### src/rtl/dmem_arbiter.sv
// Two-port arbiter for the single-port data memory: MEM stage (port 0) vs DMA/debug (port 1).
// Define DMEM_ARB_RR_EN for round-robin tie breaking; otherwise port 0 has fixed priority.
module dmem_arbiter #(
    parameter int ADDR_WIDTH = 32,
    parameter int DATA_WIDTH = 32,
    parameter int MAX_WAIT   = 8
) (
    input  logic                  clk,
    input  logic                  rst_n,
    input  logic                  p0_req,
    input  logic                  p0_we,
    input  logic [ADDR_WIDTH-1:0] p0_addr,
    input  logic [DATA_WIDTH-1:0] p0_wdata,
    output logic                  p0_gnt,
    output logic                  p0_rvalid,
    output logic [DATA_WIDTH-1:0] p0_rdata,
    output logic                  p0_err,
    input  logic                  p1_req,
    input  logic                  p1_we,
    input  logic [ADDR_WIDTH-1:0] p1_addr,
    input  logic [DATA_WIDTH-1:0] p1_wdata,
    output logic                  p1_gnt,
    output logic                  p1_rvalid,
    output logic [DATA_WIDTH-1:0] p1_rdata,
    output logic                  p1_err,
    output logic                  mem_we,
    output logic [ADDR_WIDTH-1:0] mem_addr,
    output logic [DATA_WIDTH-1:0] mem_wdata,
    input  logic [DATA_WIDTH-1:0] mem_rdata
);
    localparam int WW = $clog2(MAX_WAIT + 1);

    logic [WW-1:0]         wait_q, wait_d;
    logic                  tie_p1;
    logic                  sel_we, sel_mis;
    logic [ADDR_WIDTH-1:0] sel_addr;
    logic [DATA_WIDTH-1:0] sel_wdata;
    logic [DATA_WIDTH-1:0] rd_val;
    logic                  p0_rvalid_q, p0_rvalid_d, p0_err_q, p0_err_d;
    logic                  p1_rvalid_q, p1_rvalid_d, p1_err_q, p1_err_d;
    logic [DATA_WIDTH-1:0] p0_rdata_q, p0_rdata_d, p1_rdata_q, p1_rdata_d;

`ifdef DMEM_ARB_RR_EN
    logic last_gnt_q, last_gnt_d;

    // Round-robin: on a tie the port that did not win last time goes next.
    always_comb begin
        tie_p1     = (wait_q == WW'(MAX_WAIT)) || !last_gnt_q;
        last_gnt_d = last_gnt_q;
        if (p0_gnt)
            last_gnt_d = 1'b0;
        else if (p1_gnt)
            last_gnt_d = 1'b1;
    end

    always_ff @(posedge clk) begin
        if (!rst_n)
            last_gnt_q <= 1'b1;
        else
            last_gnt_q <= last_gnt_d;
    end
`else
    always_comb begin
        tie_p1 = (wait_q == WW'(MAX_WAIT));
    end
`endif

    always_comb begin
        p0_gnt = 1'b0;
        p1_gnt = 1'b0;
        if (rst_n) begin
            if (p0_req && p1_req) begin
                p1_gnt = tie_p1;
                p0_gnt = !tie_p1;
            end else begin
                p0_gnt = p0_req;
                p1_gnt = p1_req;
            end
        end
    end

    always_comb begin
        sel_we    = 1'b0;
        sel_addr  = '0;
        sel_wdata = '0;
        if (p1_gnt) begin
            sel_we    = p1_we;
            sel_addr  = p1_addr;
            sel_wdata = p1_wdata;
        end else if (p0_gnt) begin
            sel_we    = p0_we;
            sel_addr  = p0_addr;
            sel_wdata = p0_wdata;
        end
        sel_mis   = (sel_addr[1:0] != 2'b00);
        mem_we    = sel_we && !sel_mis;
        mem_addr  = sel_addr >> 2;
        mem_wdata = sel_wdata;
        // Only aligned reads return memory data; writes and errors respond with zero.
        rd_val    = (!sel_we && !sel_mis) ? mem_rdata : '0;
    end

    always_comb begin
        p0_rvalid_d = p0_gnt;
        p0_rdata_d  = p0_gnt ? rd_val : '0;
        p0_err_d    = p0_gnt && sel_mis;
        p1_rvalid_d = p1_gnt;
        p1_rdata_d  = p1_gnt ? rd_val : '0;
        p1_err_d    = p1_gnt && sel_mis;
        wait_d      = wait_q;
        if (!p1_req || p1_gnt)
            wait_d = '0;
        else if (wait_q != WW'(MAX_WAIT))
            wait_d = wait_q + WW'(1);
    end

    always_ff @(posedge clk) begin
        if (!rst_n) begin
            wait_q      <= '0;
            p0_rvalid_q <= 1'b0;
            p0_rdata_q  <= '0;
            p0_err_q    <= 1'b0;
            p1_rvalid_q <= 1'b0;
            p1_rdata_q  <= '0;
            p1_err_q    <= 1'b0;
        end else begin
            wait_q      <= wait_d;
            p0_rvalid_q <= p0_rvalid_d;
            p0_rdata_q  <= p0_rdata_d;
            p0_err_q    <= p0_err_d;
            p1_rvalid_q <= p1_rvalid_d;
            p1_rdata_q  <= p1_rdata_d;
            p1_err_q    <= p1_err_d;
        end
    end

    assign p0_rvalid = p0_rvalid_q;
    assign p0_rdata  = p0_rdata_q;
    assign p0_err    = p0_err_q;
    assign p1_rvalid = p1_rvalid_q;
    assign p1_rdata  = p1_rdata_q;
    assign p1_err    = p1_err_q;

endmodule

### config.mk
export PLATFORM = ihp-sg13g2
export DESIGN_NAME = dmem_arbiter
export DESIGN_NICKNAME = d
export VERILOG_FILES = /design/src/rtl/dmem_arbiter.sv
export SDC_FILE = /design/constraint.sdc
export NUM_CORES = 1
export LEC_CHECK = 0
export ABC_AREA = 1
export ABC_CLOCK_PERIOD_IN_PS = 1400
export BUFFER_PORTS_ARGS = -buffer_cell sg13g2_buf_4
export CORE_MARGIN = 20
export CORE_UTILIZATION = 43
export CTS_BUF_LIST = sg13g2_buf_4
export CTS_CLUSTER_DIAMETER = 100
export CTS_CLUSTER_SIZE = 6
export DETAILED_ROUTE_END_ITERATION = 10
export PLACE_DENSITY = 0.81
export SYNTH_ARGS = -nofsm -noshare
export SYNTH_HDL_FRONTEND = slang
export SYNTH_SLANG_ARGS = --single-unit
export TNS_END_PERCENT = 50
### constraint.sdc
create_clock -name clk -period 1.4 [get_ports clk]
set_input_delay 0.07 -clock clk [delete_from_list [all_inputs] [get_ports clk]]
set_output_delay 0.07 -clock clk [all_outputs]
set_load 0.01 [all_outputs]
==> qor.txt, run 1 <==
===============================================================================================
Status                                                                             finished with violations
Violations in the final reports                                                    fanout limit, setup timing
Leakage component of the power                                                           262 nW
Top area cells in the synthesized netlist                                          sg13g2_dfrbpq_1, sg13g2_o21ai_1, sg13g2_nand2_1
Total standard cell area after synthesis                                              6470 um^2
Leading cell types in the layout, fill and taps excluded                           sg13g2_buf_4, sg13g2_inv_1, sg13g2_tiehi
Clock input transition at the sequential cells of the worst setup and hold paths          40 ps
Cell Chain, Critical Path                                                          inv_4 -> nor2_2 -> nand2_2 -> a21oi_2 -> inv_4 -> buf_8 -> buf_1 -> o21ai_1 -> buf_4
Flop and latch count out of synthesis                                                        72
Initial detailed-routing violation count                                                    167
Worst EP arrival                                                                        1330 ps
Maximum VDD drop                                                                        9.44 mV
Final hold violation count                                                                    0
Fraction of final layout cells sized beyond drive strength 1                              46.9%
Worst R2R Start                                                                       wait_q[1]
Share of Yosys cell area claimed by the top area cell type                                54.5%
Metal4 WL post-DR                                                                        924 um
Headroom to the max-slew limit                                                            92.8%
Cell class contributing the biggest share of worst-path delay                      buffers and inverters
Kind of end point of the critical path                                               output pin
Setup WS post-layout                                                                  -0.959 ps
Routed wl Metal3                                                                      14,200 um
DP HPWL                                                                               21,900 um
Synth warn                                                                                    1
Length of routed wiring on Metal2                                                     12,500 um
Reg2reg end                                                                        p1_rdata[31]
Busiest grt layer                                                                        Metal2
Max-fanout violation count                                                                    1
Clk sinks                                                                                    72
Number of buffers added by the clock tree synthesis step                                     17
Sequential element share of the synthesized area                                          54.5%
Initial antenna violation count                                                               0
Logic gate share of total power                                                           19.9%
Metal2 GRT Util                                                                           29.8%
Layout Skew                                                                             4.69 ps
Leading cell type in the layout, fill and taps excluded                            sg13g2_buf_4
Width of the chip                                                                        163 um
Avg Vias per Cell                                                                          4.82
Largest area contributor in the synthesized netlist                                sg13g2_dfrbpq_1
Pin count of the biggest net entering global routing                                         17
Bufs on Longest Clock Path                                                                    2
Relative area change from synthesis to final layout                                       96.2%
Top achievable clock speed                                                              714 MHz
Final setup violation count                                                                   1
DRC viols                                                                                     0
Least-Margin Pin Slew                                                                    180 ps
Startpoint of the most critical hold path                                                p0_req
CTS tree                                                                                  built
Post-synthesis average cell area                                                      15.4 um^2
Inserted tap cell count                                                                       0
Max_cap viols                                                                                 0
Initial Utilization                                                                       45.1%
Worst hold stages                                                                             3
Total gr overflow                                                                             0
Worst hold path class                                                                 in -> reg
Critical Path Fanout Max                                                                      6
Slowest-stage cell, CP                                                             sg13g2_dfrbpq_2
Std-Cell Core Area                                                                  14,300 um^2
Total power divided by cell area                                                    376 nW/um^2
Worst Hold Path EP                                                                    wait_q[0]
Die Y-Extent                                                                             163 um
Finished Layout Cells                                                                       874
Count of nets left with antenna violations after detail routing                               0
Switching component of the power                                                     0.000884 W
Top cell by count, worst path                                                      sg13g2_inv_4
GR Layer Usage Metal4                                                                    0.486%
Time the final worst path needs with I/O delays and setup                               1400 ps
Cell-internal power                                                                   0.00388 W
Total routed wirelength                                                               27,600 um
Count of buffer and inverter cells on the critical path                                       5
Drt first pass iters                                                                          4
Count of buffers from port buffering                                                        298
Net count, final                                                                          1,034
Unrepaired setup endpoints after global routing                                            true
Max-slew violation count                                                                      0
Clk Tree Root Cell                                                                 sg13g2_buf_4
Core Rows                                                                                    31
Count of pins on the block boundary                                                         301
WS Path Type                                                                         reg -> out
Net switching fraction of the power                                                       18.5%
GP Congestion                                                                             0.766
Dpl ws                                                                                   135 ps
Total via count in the routed design                                                      4,213
Total routing usage reported by global routing                                            13.6%
Placed cell count                                                                           802
Antenna diode instance count                                                                  0
Cell depth of the worst flop-to-flop path                                                    10
Wire length of the first global-routing pass                                          37,400 um
Startpoint kind of the worst setup timing path                                        flip-flop
Part of the total power dissipated in sequential elements                                 60.1%
Worst path max stage delay                                                               200 ps
Hold slack                                                                              20.4 ps
Final period utilization                                                                   100%
Via count of the first global-routing pass                                                4,407
Post-synth cell types                                                                        22
Count of filler cells inserted in the layout                                                436
Metal3 Track Usage GR                                                                     24.6%
Worst R2R Setup Slack                                                                    120 ps
Worst Path Required                                                                     1330 ps
Htree depth                                                                                   4
Gate count of the mapped netlist                                                            419
Floorplan die area                                                                  26,400 um^2
Routed wirelength normalized by instance count                                          31.6 um
Clock network fraction of total power                                                     20.0%
Clk Latency, worst-skew pair                                                             280 ps
===============================================================================================
[power by group through the flow]
stage,logic (W),registers (W),clock network (W)
after floorplan,0.000275,0.00290,0
after global placement,0.000794,0.00290,0
after detailed placement,0.000812,0.00290,0
after CTS,0.000883,0.00286,0.000938
after global routing,0.00101,0.00286,0.00104
final,0.000949,0.00286,0.000953
[kinds of logic (layout without fill, tap and decap cells)]
logic type / count (synthesis) / count (layout) / synth area share (%)
AOI/OAI and AO/OA: 65 / 65 / 9.20
xor gates and xnor gates: 1 / 1 / 0.224
buffers and inverters: 95 / 478 / 9.88
DFF: 72 / 72 / 54.5
other: 2 / 74 / 0.224
and+or+nand+nor: 184 / 184 / 25.9
[metrics by stage]
stage	instance area [um^2]	total power, W	TNS (ps)	utilization (%)
floorplan	6990	0.00318	0	-
global placement	11400	0.00369	0	79.4
detailed placement	11400	0.00371	0	79.4
CTS	12300	0.00468	-17.7	85.7
global route	12700	0.00492	-2040	88.5
finish	12700	0.00477	-0.959	88.5
[cells in the mapped netlist]
library cell,n
sg13g2_nor2b_1,44
sg13g2_and2_1,2
sg13g2_nand3_1,6
sg13g2_dfrbpq_1,72
sg13g2_or2_2,2
sg13g2_nand2_1,70
sg13g2_a21oi_1,2
sg13g2_inv_4,1
sg13g2_a21oi_2,1
sg13g2_tielo,1
sg13g2_inv_1,69
sg13g2_nor2_2,3
sg13g2_buf_8,3
sg13g2_nor3_1,2
sg13g2_buf_2,12
sg13g2_nand2_2,32
sg13g2_xnor2_1,1
sg13g2_nor2b_2,20
sg13g2_o21ai_1,62
sg13g2_nor2_1,3
sg13g2_tiehi,1
sg13g2_buf_1,10
[tightest hold or removal path: cells and delay by family]
family | cells | cell delay, ps
simple gates | 2 | 130
buf+inv | 1 | 70
[metal layers]
| layer | share of wire, % | vias to the layer above |
|---|---|---|
| Metal1 | - | 2147 |
| Metal2 | 45 | 1941 |
| Metal3 | 51 | 125 |
| Metal4 | 3.3 | 0 |
| Metal5 | 0 | - |
[how the worst max path moves through the flow]
stage               endpoint  startpoint  cells after the start  slack [ps]
6_report       mem_wdata[19]   wait_q[3]                      9          -1
5_1_grt        mem_wdata[19]   wait_q[3]                      9        -110
4_1_cts         mem_wdata[2]   wait_q[0]                      8         -10
3_5_place_dp   mem_wdata[17]   wait_q[0]                      8         130
3_3_place_gp   mem_wdata[20]   wait_q[3]                      9         200
2_1_floorplan    p0_rdata[0]   wait_q[0]                      8         390
[sequential cells by signal, summed over array words and instances, names as in the netlist]
| signal | flops |
|---|---|
| p1_err | 1 |
| p0_err | 1 |
| wait_q | 4 |
| p0_rdata | 32 |
| p0_rvalid | 1 |
| p1_rdata | 32 |
| p1_rvalid | 1 |
[area by class of cell]
| cell class | count | area (um^2) | area share, % |
|---|---|---|---|
| Clock buffer | 17 | 247 | 1.94 |
| Clock inverter | 8 | 43.5 | 0.343 |
| Inverter | 70 | 392 | 3.09 |
| Multi-Input combinational cell | 250 | 2290 | 18.1 |
| Sequential cell | 72 | 3530 | 27.8 |
| Tie cell | 74 | 537 | 4.23 |
| Timing Repair Buffer | 383 | 5650 | 44.5 |
[timing repair]
| action | in CTS | in global routing |
|---|---|---|
| pin swaps | 4 | 13 |
| hold endpoints to repair | 65 | 0 |
| resized for setup | 16 | 45 |
| hold buffers | 34 | 0 |
| setup buffers | 2 | 11 |
| setup endpoints to repair | 64 | 79 |
(Power assumes the default switching activity.)
==> inputs of run 2 (changes only) <==
--- a/config.mk
+++ b/config.mk
@@ -14,7 +14,7 @@
 export CTS_CLUSTER_DIAMETER = 100
 export CTS_CLUSTER_SIZE = 6
 export DETAILED_ROUTE_END_ITERATION = 10
-export PLACE_DENSITY = 0.81
+export PLACE_DENSITY_LB_ADDON = 0.1
 export SYNTH_ARGS = -nofsm -noshare
 export SYNTH_HDL_FRONTEND = slang
 export SYNTH_SLANG_ARGS = --single-unit
==> qor.txt, run 2 (synthesized netlist as in run 1, its figures left out) <==
===============================================================================================
Violations in the final reports                                                    fanout limit
Via count of the first global-routing pass                                                4,350
Worst R2R Start                                                                       wait_q[0]
Clk Latency, worst-skew pair                                                             270 ps
Initial antenna violation count                                                               0
Die Y-Extent                                                                             163 um
Bufs on Longest Clock Path                                                                    2
Leading cell type in the layout, fill and taps excluded                            sg13g2_buf_4
Placement-stage cell area                                                           11,400 um^2
Total routed wirelength                                                               25,500 um
Avg Vias per Cell                                                                          4.79
Final hold violation count                                                                    0
Count of pins on the block boundary                                                         301
Count of buffers from port buffering                                                        298
Worst Hold Path EP                                                                    wait_q[3]
Htree depth                                                                                   4
WS Path Type                                                                         reg -> out
Cell depth of the worst flop-to-flop path                                                    10
Max_cap viols                                                                                 0
Initial Utilization                                                                       45.1%
Worst Path Required                                                                     1330 ps
Kind of end point of the critical path                                               output pin
Leakage component of the power                                                           260 nW
Total gr overflow                                                                             0
Drt first pass iters                                                                          5
Worst hold path class                                                                 in -> reg
Least-Margin Pin Slew                                                                    180 ps
Top achievable clock speed                                                              724 MHz
Net count, final                                                                          1,034
Final setup violation count                                                                   0
Wire length of the first global-routing pass                                          35,500 um
Layout Skew                                                                             4.57 ps
Number of buffers added by the clock tree synthesis step                                     17
Max-slew violation count                                                                      0
Total via count in the routed design                                                      4,186
Hold slack                                                                              25.2 ps
GP Congestion                                                                             0.714
Width of the chip                                                                        163 um
Setup WS post-layout                                                                    18.6 ps
Max-fanout violation count                                                                    1
Startpoint of the most critical hold path                                                p0_req
Total routing usage reported by global routing                                            12.8%
Post-route design area                                                              12,800 um^2
Final period utilization                                                                  98.7%
Critical Path Fanout Max                                                                      5
Routed wirelength normalized by instance count                                          29.2 um
Worst R2R Setup Slack                                                                     70 ps
Status                                                                             finished with violations
CTS tree                                                                                  built
Final core utilization                                                                    88.9%
Reg2reg end                                                                        p0_rdata[15]
Core Rows                                                                                    31
Leading cell types in the layout, fill and taps excluded                           sg13g2_buf_4, sg13g2_inv_1, sg13g2_tiehi
Unrepaired setup endpoints after global routing                                            true
Clk sinks                                                                                    72
Count of nets left with antenna violations after detail routing                               0
Worst EP arrival                                                                        1310 ps
Total power divided by cell area                                                    374 nW/um^2
Maximum VDD drop                                                                        9.50 mV
DP HPWL                                                                               20,100 um
Initial detailed-routing violation count                                                    208
Headroom to the max-slew limit                                                            92.8%
DRC viols                                                                                     0
Inserted tap cell count                                                                       0
Clock input transition at the sequential cells of the worst setup and hold paths          40 ps
Floorplan die area                                                                  26,400 um^2
Std-Cell Core Area                                                                  14,300 um^2
Clk Tree Root Cell                                                                 sg13g2_buf_4
Dpl ws                                                                                   117 ps
Time the final worst path needs with I/O delays and setup                               1380 ps
Startpoint kind of the worst setup timing path                                        flip-flop
Antenna diode instance count                                                                  0
Pin count of the biggest net entering global routing                                         17
Fraction of final layout cells sized beyond drive strength 1                              47.5%
Worst hold stages                                                                             3
Relative area change from synthesis to final layout                                       97.3%
===============================================================================================
==> run 2: worst max-delay path by stage <==
stage	from	to	slack, ps	cells after the start
after global placement	wait_q[3]	mem_addr[7]	190	9
after detailed placement	wait_q[0]	mem_addr[26]	120	8
final	wait_q[0]	mem_addr[16]	20	8
after CTS	wait_q[3]	mem_addr[16]	9	9
after global routing	wait_q[0]	mem_addr[16]	-90	8
after floorplan	wait_q[0]	p0_rdata[0]	390	8
==> run 2: final cells by class <==
| type | instances | area, um^2 |
|---|---|---|
| inverter | 70 | 392 |
| sequential | 72 | 3530 |
| fill | 428 | 1590 |
| clock buffer | 17 | 247 |
| multi-input combinational | 250 | 2310 |
| tie | 74 | 537 |
| timing repair buffer | 383 | 5700 |
| clock inverter | 8 | 43.5 |
==> run 2: timing repair <==
item | 4_1_cts | 5_1_grt
hold buffers | 35 | 0
hold endpoints to repair | 65 | 0
setup buffers | 3 | 7
endpoints found under the setup margin | 61 | 63
pin swaps | 5 | 6
resized for setup | 21 | 47
==> run 2: stage by stage <==
stage               power, W  instances  TNS (ps)
finish               0.00477        874         0
global route         0.00492        874     -2080
CTS                  0.00469        867         0
detailed placement   0.00370        804         0
global placement     0.00368        804         0
floorplan            0.00318        491         0
==> run 2: report_power, final <==
part	switching (W)	internal [W]
Combinational	0.000372	0.000579
Sequential	0.0000138	0.00285
Clock	0.000495	0.000459
==> run 2: critical path: stages, from the launching register on <==
cell and delay (ps):
sg13g2_dfrbpq_1 200, sg13g2_nor2_2 100, sg13g2_nand2_2 70, sg13g2_a21oi_2 110
sg13g2_inv_4 80, sg13g2_buf_1 80, sg13g2_buf_1 110, sg13g2_o21ai_1 140
sg13g2_buf_4 140
==> run 2: metal layers <==
metal / up-vias / GRT usage (%) / routed length (um) / share of wire (%)
Metal5: - / 0 / 9 / 0.035
Metal4: 2 / 0.156 / 1030 / 4.0
Metal3: 143 / 20.2 / 11700 / 46
Metal2: 1896 / 32.3 / 12800 / 50
Metal1: 2145 / - / - / -
